**src/rtl/phase1_pkg.sv**
```systemverilog
// Shared encodings and sizes for the minterm finder.
// State codes are fixed: IDLE=0, SCAN=1, EMIT=2, DONE=3.
package phase1_pkg;

  localparam int ROW_W = 4;
  localparam int ROWS  = 16;
  localparam int CNT_W = 5;

  typedef logic [1:0]       state_t;
  typedef logic [1:0]       pair_t;
  typedef logic [ROW_W-1:0] row_t;
  typedef logic [CNT_W-1:0] cnt_t;

  localparam state_t ST_IDLE = 2'd0;
  localparam state_t ST_SCAN = 2'd1;
  localparam state_t ST_EMIT = 2'd2;
  localparam state_t ST_DONE = 2'd3;

  localparam row_t LAST_ROW = row_t'(ROWS - 1);

  // A row is reported only when its {f9,f8} pair equals the target and it is enabled.
  function automatic logic row_hit(input pair_t pair, input pair_t target, input logic en);
    return en && (pair == target);
  endfunction

endpackage

```
**src/rtl/minterm_finder_truth_eval.sv**
```systemverilog
// Combinational truth-table lookup: row {w,x,y,z} -> {f9,f8}.
module truth_eval
  import phase1_pkg::*;
#(
  parameter logic [ROWS-1:0] F8_ON = 16'h32FC,
  parameter logic [ROWS-1:0] F9_ON = 16'hB6A4
) (
  input  logic [ROW_W-1:0] i_row,
  output logic [1:0]       o_pair
);

  assign o_pair = {F9_ON[i_row], F8_ON[i_row]};

endmodule

```
**src/rtl/minterm_finder.sv**
```systemverilog
// Scans all 16 rows of f8/f9 and reports, in ascending order, every enabled row
// whose {f9,f8} pair equals the requested target, then pulses done with the count.
//
// state | meaning
// IDLE  | ready for a request
// SCAN  | evaluating row r_row_cnt, one row per cycle
// EMIT  | holding out_row/out_valid until the consumer takes it
// DONE  | one-cycle done pulse with final match_count
module minterm_finder
  import phase1_pkg::*;
#(
  parameter logic [ROWS-1:0] F8_ON = 16'h32FC,
  parameter logic [ROWS-1:0] F9_ON = 16'hB6A4
) (
  input  logic             clk,
  input  logic             rst,
  input  logic             req_valid,
  output logic             req_ready,
  input  logic [1:0]       req_target,
  input  logic [ROWS-1:0]  req_mask,
  output logic             out_valid,
  input  logic             out_ready,
  output logic [ROW_W-1:0] out_row,
  output logic             done,
  output logic [CNT_W-1:0] match_count,
  output logic             busy
);

  state_t           r_state;
  row_t             r_row_cnt;
  pair_t            r_target;
  logic [ROWS-1:0]  r_mask;
  row_t             r_out_row;
  cnt_t             r_match_cnt;

  pair_t            w_pair;
  logic             w_hit;
  logic             w_last;

  truth_eval #(
    .F8_ON (F8_ON),
    .F9_ON (F9_ON)
  ) u_truth_eval (
    .i_row  (r_row_cnt),
    .o_pair (w_pair)
  );

  assign w_hit  = row_hit(w_pair, r_target, r_mask[r_row_cnt]);
  assign w_last = (r_row_cnt == LAST_ROW);

  always_ff @(posedge clk) begin
    if (rst) begin
      r_state     <= ST_IDLE;
      r_row_cnt   <= '0;
      r_target    <= '0;
      r_mask      <= '0;
      r_out_row   <= '0;
      r_match_cnt <= '0;
    end else begin
      case (r_state)
        ST_IDLE: begin
          if (req_valid) begin
            r_target    <= req_target;
            r_mask      <= req_mask;
            r_row_cnt   <= '0;
            r_match_cnt <= '0;
            r_state     <= ST_SCAN;
          end
        end
        ST_SCAN: begin
          if (w_hit) begin
            r_out_row <= r_row_cnt;
            r_state   <= ST_EMIT;
          end else if (w_last) begin
            r_state   <= ST_DONE;
          end else begin
            r_row_cnt <= r_row_cnt + row_t'(1);
          end
        end
        ST_EMIT: begin
          // r_row_cnt still points at the emitted row while we wait here.
          if (out_ready) begin
            r_match_cnt <= r_match_cnt + cnt_t'(1);
            if (w_last) begin
              r_state   <= ST_DONE;
            end else begin
              r_row_cnt <= r_row_cnt + row_t'(1);
              r_state   <= ST_SCAN;
            end
          end
        end
        ST_DONE: begin
          r_state <= ST_IDLE;
        end
        default: begin
          r_state <= ST_IDLE;
        end
      endcase
    end
  end

  // Handshake outputs decode the state register only, so out_ready never reaches out_valid.
  assign req_ready   = (r_state == ST_IDLE);
  assign busy        = (r_state != ST_IDLE);
  assign out_valid   = (r_state == ST_EMIT);
  assign done        = (r_state == ST_DONE);
  assign out_row     = r_out_row;
  assign match_count = r_match_cnt;

endmodule

```
**config.mk**
```make
export PLATFORM = ihp-sg13g2
export DESIGN_NAME = minterm_finder
export DESIGN_NICKNAME = d
export VERILOG_FILES = /design/src/rtl/phase1_pkg.sv /design/src/rtl/minterm_finder_truth_eval.sv /design/src/rtl/minterm_finder.sv
export SDC_FILE = /design/constraint.sdc
export NUM_CORES = 1
export LEC_CHECK = 0
export BUFFER_PORTS_ARGS = -buffer_cell sg13g2_buf_1
export CAP_MARGIN = 25
export CORE_UTILIZATION = 45
export CTS_CLUSTER_DIAMETER = 30
export DETAILED_ROUTE_END_ITERATION = 10
export PLACE_DENSITY_LB_ADDON = 0.15
export SLEW_MARGIN = 10
export SYNTH_ARGS = -nofsm -noshare
export SYNTH_HDL_FRONTEND = slang
export SYNTH_SLANG_ARGS = --single-unit
```
**constraint.sdc**
```tcl
create_clock -name clk -period 2.8 [get_ports clk]
set_clock_uncertainty 0.2 [all_clocks]
set_input_delay 0.28 -clock clk [delete_from_list [all_inputs] [get_ports clk]]
set_output_delay 0.28 -clock clk [all_outputs]
set_load 0.005 [all_outputs]
```
==> results.toml, run 1 <==
[status]
outcome = "completed"

[placement]
place_hpwl_um = 4780
final_weighted_congestion_of_routability_driven_global_placement = 0.495
buffer_ports.inserted = 34

[logic_synthesis]
yosysWarningCount = 1
synth.avg_cell_area_um2 = 15.7
ys_ff_latch = 35
synth.lib_cells_used.distinct = 34
netlist_instances = 223
synth-seq-area-share = 0.491
post-synth-top-area-fraction = 0.491
cell_taking_the_most_area_after_synthesis = "sg13g2_dfrbpq_1"
post_synth_instance_area_um2 = 3490
synthTopCellsByArea = "sg13g2_dfrbpq_1, sg13g2_nand2_1, sg13g2_a21oi_1"

[global_routing]
grt_remaining_overflow = 0
number_of_global_route_vias_before_repair = 1729
first_pass_grt_wire_length_um = 9910
maximum_number_of_pins_on_one_net_before_global_route_repair = 9
grtUsageTotal = 0.0581
antenna_found_initial = 0

[clock_tree]
htree_num_levels = 3
tritoncts_num_sinks = 35
clk_pin_slew_worst_setup_hold_paths_ps = 40
tritoncts = "built"
clk-insertion-delay-late_ps = 230
ctsHoldBuffers = 0
ctsResizeCount = 0
numCtsBuffers = 9
ctsLongestPathBuffers = 2
clock_tree.root_cell = "sg13g2_buf_4"
cts_post_setup_buffers_inserted = 0

[detailed_routing]
drt-total-wl_um = 6080
dr_vias = 1654
drt_iter0_drc = 66
firstDrtPassIters = 4
ant_nets = 0
routed_wire_length_per_instance_um = 19.7
drc = 0
vias_per_instance = 5.35

[finish]
layout.cells.most_common = "sg13g2_nand2_1"
nets = 328
nFillCells = 438
proportion_of_layout_cells_with_a_drive_suffix_above_1 = 0.0518
sequential_cell_area_um2 = 1710
multi_input_area_um2 = 1560
area.growth.synth_to_final_pct = 17.7
most-common-layout-cells = "sg13g2_nand2_1, sg13g2_buf_1, sg13g2_dfrbpq_1, sg13g2_tiehi, sg13g2_a21oi_1"
postLayoutCoreUtil = 0.563
diodes = 0

[floorplan]
die_height_um = 123
die_x_um = 123
top_level_ports = 35
well_tap_count = 0
placeableCoreArea_um2 = 7300
num_rows = 22
die_area_um2 = 15200
start_util = 0.478

[power_and_ir_drop]
peakVddDrop_mv = 3.38
p_leak_nw = 208
p_per_area_nw_per_um2 = 256

[timing]
worst_slew_margin_rel = 0.838
min_period_over_period = 0.774
highest_clock_rate_mhz = 461
number_of_setup_violations_in_the_final_report = 0
rsz0062_at_grt = "false"
slew_violations = 0
totalNegativeSetupSlack_ps = 0
minimum_period_implied_by_the_final_worst_setup_slack_ps = 2170
timing.final.hold_violations = 0
drv_fanout = 0
tightest_slew_ps = 407

[worst_setup_path]
cp_cell_sequence = "buf_1 > mux2_1 > nor3_1 > nor4_2 > a221oi_1 > a21oi_1 > nor2_1 > a22oi_1 > o21ai_1"
critical_path_buf_inv_count = 1
critical_path_maximum_fanout = 8
end_kind = "register"
timing_worst_setup_path_type = "reg2reg"
path_delay_family = "compound AO/OA/AOI/OAI gates"
critPathLaunchType = "register"
cpPeakStageDelay_ps = 380
critPathArrivalTime_ps = 2060
worstPathRequired_ps = 2700
slowest_stage = "sg13g2_a221oi_1"

[worst_hold_path]
worstHoldPathType = "in2reg"

[flow_run]
drv_cap = 0
## Yosys cell counts (all sizes together)
cell,number
tiehi,1
nor2,19
nand4,1
and2,5
dfrbpq,35
inv,9
buf,11
a221oi,2
nand2b,4
a21oi,28
o21ai,13
a21o,1
or3,1
nand2,54
a22oi,3
nor4,2
or2,2
or4,2
nor3,9
nor2b,2
mux2,9
nand3,4
and3,1
nand3b,1
xor2,4
## state kept, by name (all words and copies together), names as in the netlist
register and count:
r_row_cnt 4, r_state 2, u_truth_eval.o_pair 2, r_mask 16
r_target 2, match_count 5, out_row 4
## metrics by stage
stage	hold slack, ps	worst slack (ps)	std cells	total power (W)	area, um2
6_report	10.4	633	309	0.00105	4110
5_1_grt	0.602	425	309	0.00109	4110
4_1_cts	4.07	641	307	0.00106	4080
3_5_place_dp	90.4	658	293	0.000811	3920
3_3_place_gp	90.8	737	293	0.000809	3920
2_1_floorplan	77.3	1180	257	0.000793	3740
## layer usage
layer / vias up / global-route usage / wire length [um]
Metal3: 18 / 0.0914 / 2730
Metal4: 0 / 0 / 90
Metal2: 722 / 0.148 / 3260
Metal1: 914 / - / -
Metal5: - / 0 / 0
## power breakdown
part / switching, W / internal (W) / total [W]
clock network: 0.000124 / 0.000123 / 0.000247
registers: 0.00000910 / 0.000702 / 0.000711
logic: 0.0000554 / 0.0000380 / 0.0000935
total: 0.000189 / 0.000863 / 0.00105
## worst register-to-register path: stages (launching register included)
cell	delay, ps
sg13g2_dfrbpq_1	250
sg13g2_buf_1	230
sg13g2_mux2_1	210
sg13g2_nor3_1	140
sg13g2_nor4_2	100
sg13g2_a221oi_1	380
sg13g2_a21oi_1	210
sg13g2_nor2_1	150
sg13g2_a22oi_1	100
sg13g2_o21ai_1	60
## final timing paths
path                              startpoint                     end  slack (ps)  depth (start not counted)
worst max-delay path            r_row_cnt[0]  u_truth_eval.o_pair[0]         630                          9
worst max register to register  r_row_cnt[0]  u_truth_eval.o_pair[0]         630                          9
worst min-delay path             req_mask[4]               r_mask[4]          10                          3
worst min register to register    r_mask[10]              r_mask[10]         100                          2
## logic make-up after synthesis
group | after synthesis | synth area share
compound gates | 47 | 0.128
xor+xnor | 4 | 0.0166
buf+inv | 20 | 0.0597
flops | 35 | 0.491
mux | 9 | 0.0467
other cells | 1 | 0.00208
simple gates | 107 | 0.256
## area by class of cell
cell class	count	area share
multi-input combinational	167	0.380
clock inverter	5	0.00662
tie	35	0.0618
clock buffer	9	0.0318
sequential	35	0.417
inverter	9	0.0119
timing repair buffer	49	0.0909
(Power assumes the default switching activity.)
==> run 2: changes to the inputs <==
--- a/config.mk
+++ b/config.mk
@@ -5,6 +5,7 @@
 export SDC_FILE = /design/constraint.sdc
 export NUM_CORES = 1
 export LEC_CHECK = 0
+export ABC_AREA = 1
 export BUFFER_PORTS_ARGS = -buffer_cell sg13g2_buf_1
 export CAP_MARGIN = 25
 export CORE_UTILIZATION = 45
==> constraint.sdc (replaced) <==
create_clock -name clk -period 2 [get_ports clk]
set_clock_uncertainty 0.2 [all_clocks]
set_input_delay 0.2 -clock clk [delete_from_list [all_inputs] [get_ports clk]]
set_output_delay 0.2 -clock clk [all_outputs]
set_load 0.005 [all_outputs]
==> results.toml, run 2 <==
[status]
outcome = "completed"

[logic_synthesis]
ys_dominant_reg_cell = "sg13g2_dfrbpq_1"
synth-seq-area-share = 0.523
post_synth_and_or_nand_nor_area_fraction = 0.209
yosysWarningCount = 1
synth_compound_gate_area_share = 0.172
post_synth_top_cells = "sg13g2_dfrbpq_1, sg13g2_inv_1, sg13g2_o21ai_1"
post-synth-top-area-fraction = 0.523
xor_and_xnor_area_share_after_synthesis = 0.00885
synth.lib_cells_used.distinct = 22
synthTopCellsByArea = "sg13g2_dfrbpq_1, sg13g2_o21ai_1, sg13g2_a21oi_1"
cell_taking_the_most_area_after_synthesis = "sg13g2_dfrbpq_1"
synth.most_common_cell = "sg13g2_dfrbpq_1"
fraction_of_synthesized_area_in_multiplexers = 0
netlist_instances = 225
post_synth_instance_area_um2 = 3280
ys_ff_latch = 35
synth_comb_area_leader = "simple AND/OR/NAND/NOR gates"
synth.avg_cell_area_um2 = 14.6

[worst_setup_path]
cpPeakStageDelay_ps = 390
critical_path_buf_inv_count = 2
critPathLaunchType = "register"
path_delay_family = "simple AND/OR/NAND/NOR gates"
slowest_stage = "sg13g2_dlygate4sd3_1"
critical_path_maximum_fanout = 8
critPathArrivalTime_ps = 1700
cp_cell_sequence = "buf_2 > nand3_1 > nand2_1 > nor2_1 > nand2_1 > nand3_1 > nand2_1 > nand2_1 > nand3_1 > nand4_1 > a21oi_1 > dlygate4sd3_1"
worstPathRequired_ps = 1900
cp_common_cell = "sg13g2_nand2_1"
end_kind = "register"
timing_worst_setup_path_type = "reg2reg"

[power_and_ir_drop]
pwr-share-seq = 0.642
clock_power_share = 0.203
total_power_w = 0.00166
total_switching_power_w = 0.000343
peakVddDrop_mv = 3.07
comb_power_share = 0.155
power.share.switching = 0.206
p_leak_nw = 196
p_per_area_nw_per_um2 = 390
p_int_w = 0.00132

[worst_hold_path]
worstHoldPathType = "in2reg"

[floorplan]
start_util = 0.464
placeableCoreArea_um2 = 7070
die_area_um2 = 14500
num_rows = 22
top_level_ports = 35
die_height_um = 120
well_tap_count = 0
die_x_um = 120

[finish]
diodes = 0
nets = 350
proportion_of_layout_cells_with_a_drive_suffix_above_1 = 0.0514
most-common-layout-cells = "sg13g2_buf_1, sg13g2_inv_1, sg13g2_dfrbpq_1, sg13g2_tiehi, sg13g2_o21ai_1"
largest_reg_by_ff_count = "r_mask"
area.growth.synth_to_final_pct = 29.8
postLayoutCoreUtil = 0.602
layout.cells.most_common = "sg13g2_buf_1"
largest_register_ffs = 16

[detailed_routing]
vias_per_instance = 5.02
drt_iter0_drc = 76
routed_wire_length_per_instance_um = 17.6
dr_vias = 1661
route.layer.metal2.wl_um = 3240
detailroute.wirelength.metal4_um = 131
firstDrtPassIters = 4
ant_nets = 0
drc = 0
detailroute.wirelength.metal3_um = 2470
drt-total-wl_um = 5840

[clock_tree]
numCtsBuffers = 9
clk_pin_slew_worst_setup_hold_paths_ps = 40
ctsLongestPathBuffers = 2
cts_post_setup_buffers_inserted = 0
tritoncts = "built"
clk-insertion-delay-late_ps = 220
tritoncts_num_sinks = 35
htree_num_levels = 3
clock_tree.root_cell = "sg13g2_buf_4"

[placement]
final_weighted_congestion_of_routability_driven_global_placement = 0.468
place_hpwl_um = 4370
buffer_ports.inserted = 34

[timing]
min_period_over_period = 0.901
rsz0062_at_grt = "false"
slew_violations = 0
worst_slew_margin_rel = 0.882
timing.final.hold_violations = 0
drv_fanout = 0
tightest_slew_ps = 296
totalNegativeSetupSlack_ps = 0
highest_clock_rate_mhz = 555
minimum_period_implied_by_the_final_worst_setup_slack_ps = 1800
number_of_setup_violations_in_the_final_report = 0

[global_routing]
grt_remaining_overflow = 0
antenna_found_initial = 0
number_of_global_route_vias_before_repair = 1730
maximum_number_of_pins_on_one_net_before_global_route_repair = 9
first_pass_grt_wire_length_um = 9860
grtUsageTotal = 0.0615

[flow_run]
drv_cap = 0
[run 2: what timing repair did]
action / 4_1_cts / 5_1_grt
endpoints found under the hold margin: 20 / 0
setup endpoints to repair: 0 / 1
resized for setup: 0 / 1
hold buffers: 20 / 0
[run 2: cells by family (layout without fill, tap and decap cells)]
logic type | after synthesis | count (layout)
AO/OA/AOI/OAI | 62 | 62
buffers and inverters | 42 | 114
other | 1 | 35
XOR/XNOR | 2 | 2
AND/OR/NAND/NOR | 83 | 83
flip-flops | 35 | 35
[run 2: path summary, 6_finish.rpt]
path,end,from,slack (ps),depth (start not counted)
setup / recovery,r_state[1],r_row_cnt[0],200,12
hold / removal,match_count[4],out_ready,80,5
setup reg to reg,r_state[1],r_row_cnt[0],200,12
hold reg to reg,match_count[4],match_count[4],90,1
[run 2: layout make-up]
cell class / instances / area (um2)
clock buffer: 9 / 131
fill: 389 / 2810
tie: 35 / 254
multi-input combinational: 147 / 1280
timing repair buffer: 65 / 657
clock inverter: 5 / 27.2
sequential: 35 / 1710
inverter: 35 / 194
[run 2: through the flow]
step	cells	setup WS, ps	area, um2	hold WS [ps]
after CTS	331	188	4250	75.8
after global placement	297	342	3770	78.2
after global routing	331	40.8	4260	99.0
after floorplan	259	580	3530	52.7
after detailed placement	297	264	3770	80.8
final	331	197	4260	83.5
[run 2: tightest hold or removal path, cell delays in order]
cell	delay, ps
sg13g2_buf_1	60
sg13g2_nand2_1	50
sg13g2_nor2_1	40
sg13g2_o21ai_1	80
sg13g2_a21oi_1	30
[run 2: power groups by stage]
stage | Combinational, W | Clock (W) | Sequential [W]
2_1_floorplan | 0.000181 | 0 | 0.00107
3_3_place_gp | 0.000229 | 0 | 0.00108
3_5_place_dp | 0.000232 | 0 | 0.00108
4_1_cts | 0.000257 | 0.000350 | 0.00107
5_1_grt | 0.000298 | 0.000380 | 0.00107
6_report | 0.000257 | 0.000338 | 0.00107
[run 2: routing by layer]
| metal | track usage | up-vias | part of all wire |
|---|---|---|---|
| Metal2 | 0.161 | 702 | 0.55 |
| Metal4 | 0 | 0 | 0.022 |
| Metal5 | 0 | - | 0 |
| Metal1 | - | 938 | - |
| Metal3 | 0.0930 | 21 | 0.42 |
==> run 3: changes to the inputs <==
--- a/config.mk
+++ b/config.mk
@@ -5,7 +5,6 @@
 export SDC_FILE = /design/constraint.sdc
 export NUM_CORES = 1
 export LEC_CHECK = 0
-export ABC_AREA = 1
 export BUFFER_PORTS_ARGS = -buffer_cell sg13g2_buf_1
 export CAP_MARGIN = 25
 export CORE_UTILIZATION = 45
==> results.toml, run 3 (same netlist as run 1, synthesis figures left out) <==
[finish]
largest_reg_by_ff_count = "r_mask"
area.growth.synth_to_final_pct = 26.3
largest_register_ffs = 16
diodes = 0
most-common-layout-cells = "sg13g2_nand2_1, sg13g2_buf_1, sg13g2_dfrbpq_1, sg13g2_tiehi, sg13g2_a21oi_1"
proportion_of_layout_cells_with_a_drive_suffix_above_1 = 0.0515
layout.cells.most_common = "sg13g2_nand2_1"
nets = 349

[global_routing]
grt_remaining_overflow = 0
antenna_found_initial = 0
first_pass_grt_wire_length_um = 10100
grtUsageTotal = 0.0585
maximum_number_of_pins_on_one_net_before_global_route_repair = 9
number_of_global_route_vias_before_repair = 1814

[timing]
hold-worst-slack_ps = 17.8
totalNegativeSetupSlack_ps = 0
rsz0062_at_grt = "false"
drv_fanout = 0
highest_clock_rate_mhz = 540
tightest_slew_ps = 336
min_period_over_period = 0.925
worst_slew_margin_rel = 0.866
worst_slack_ps = 149
number_of_setup_violations_in_the_final_report = 0
timing.final.hold_violations = 0
slew_violations = 0
minimum_period_implied_by_the_final_worst_setup_slack_ps = 1850

[power_and_ir_drop]
p_per_area_nw_per_um2 = 337
power.share.switching = 0.175
peakVddDrop_mv = 3.06
p_leak_nw = 197
p_int_w = 0.00123
total_switching_power_w = 0.000260
pwr-share-seq = 0.670
clock_power_share = 0.226
comb_power_share = 0.104

[detailed_routing]
drc = 0
ant_nets = 0
drt-total-wl_um = 6160
vias_per_instance = 5.22
drt_iter0_drc = 79
dr_vias = 1724
routed_wire_length_per_instance_um = 18.7
firstDrtPassIters = 4

[worst_hold_path]
worstHoldPathType = "in2reg"
holdCritStartpoint = "rst"

[floorplan]
well_tap_count = 0
die_x_um = 123
die_height_um = 123
top_level_ports = 35
num_rows = 22
die_area_um2 = 15200
start_util = 0.478
placeableCoreArea_um2 = 7300

[worst_setup_path]
critical_path_buf_inv_count = 2
critPathLaunchType = "register"
worstPathRequired_ps = 1900
critPathArrivalTime_ps = 1760
worst_setup_sp = "r_row_cnt[0]"
cp_cell_sequence = "buf_1 > buf_1 > nand3_1 > or2_2 > nand2b_1 > nand2_1 > a221oi_1 > nor2_1 > o21ai_1 > nand3_1"
path_delay_family = "simple AND/OR/NAND/NOR gates"
cpPeakStageDelay_ps = 300
critical_path.reg2reg.startpoint = "r_row_cnt[0]"
slowest_stage = "sg13g2_dfrbpq_1"
end_kind = "register"
critical_path_maximum_fanout = 8
timing_worst_setup_path_type = "reg2reg"

[clock_tree]
ctsLongestPathBuffers = 2
numCtsBuffers = 9
clk_pin_slew_worst_setup_hold_paths_ps = 40
clock_tree.root_cell = "sg13g2_buf_4"
htree_num_levels = 3
clk-insertion-delay-late_ps = 230
ctsResizeCount = 0
tritoncts = "built"
tritoncts_num_sinks = 35

[flow_run]
drv_cap = 0

[status]
outcome = "completed"

[placement]
place_hpwl_um = 4750
final_weighted_congestion_of_routability_driven_global_placement = 0.500
buffer_ports.inserted = 34
place_ws_ps = 81.4
==> run 3: changes by cell type in the layout (fill, tap and decap cells not counted), sizes merged, moves of 3 or more <==
cell,delta
inv,-26
nand2,+26
nand3,-15
nor2b,-4
and2,+3
nor3,+7
o21ai,-18
mux2,+9
buf,+7
==> run 3: repair_timing <==
action                                 4_1_cts  5_1_grt
setup endpoints to repair                    0        2
setup buffers                                0        2
hold buffers                                18        0
endpoints found under the hold margin       18        0
==> run 3: final timing paths <==
check / end / slack [ps] / cells after the start
setup / recovery: u_truth_eval.o_pair[1] / 150 / 10
hold / removal: r_target[0] / 20 / 2
setup reg to reg: u_truth_eval.o_pair[1] / 150 / 10
hold reg to reg: r_mask[10] / 100 / 2
==> run 3: area by class of cell <==
| cell class | instances | area (um2) |
|---|---|---|
| tie | 35 | 254 |
| fill | 412 | 2890 |
| timing repair buffer | 70 | 673 |
| clock inverter | 5 | 27.2 |
| multi-input combinational | 167 | 1560 |
| inverter | 9 | 49.0 |
| sequential | 35 | 1710 |
| clock buffer | 9 | 131 |
==> run 3: metrics by stage <==
| stage | power (W) | std cells | instance area, um2 | utilization |
|---|---|---|---|---|
| global route | 0.00154 | 330 | 4410 | 0.604 |
| CTS | 0.00149 | 328 | 4400 | 0.602 |
| detailed placement | 0.00114 | 296 | 3940 | 0.540 |
| finish | 0.00149 | 330 | 4410 | 0.604 |
| global placement | 0.00114 | 296 | 3940 | 0.540 |
| floorplan | 0.00111 | 257 | 3740 | - |
==> run 3: power groups by stage <==
stage	clock network (W)	logic (W)	registers [W]
2_1_floorplan	0	0.000109	0.00100
3_3_place_gp	0	0.000129	0.00101
3_5_place_dp	0	0.000129	0.00101
4_1_cts	0.000342	0.000150	0.000997
5_1_grt	0.000372	0.000173	0.000999
6_report	0.000337	0.000154	0.000997
==> run 3: layer usage <==
metal / vias up / global-route usage / wire length [um]
Metal2: 718 / 0.145 / 3330
Metal4: 2 / 0.00244 / 131
Metal5: - / 0 / 4
Metal1: 962 / - / -
Metal3: 42 / 0.0933 / 2700
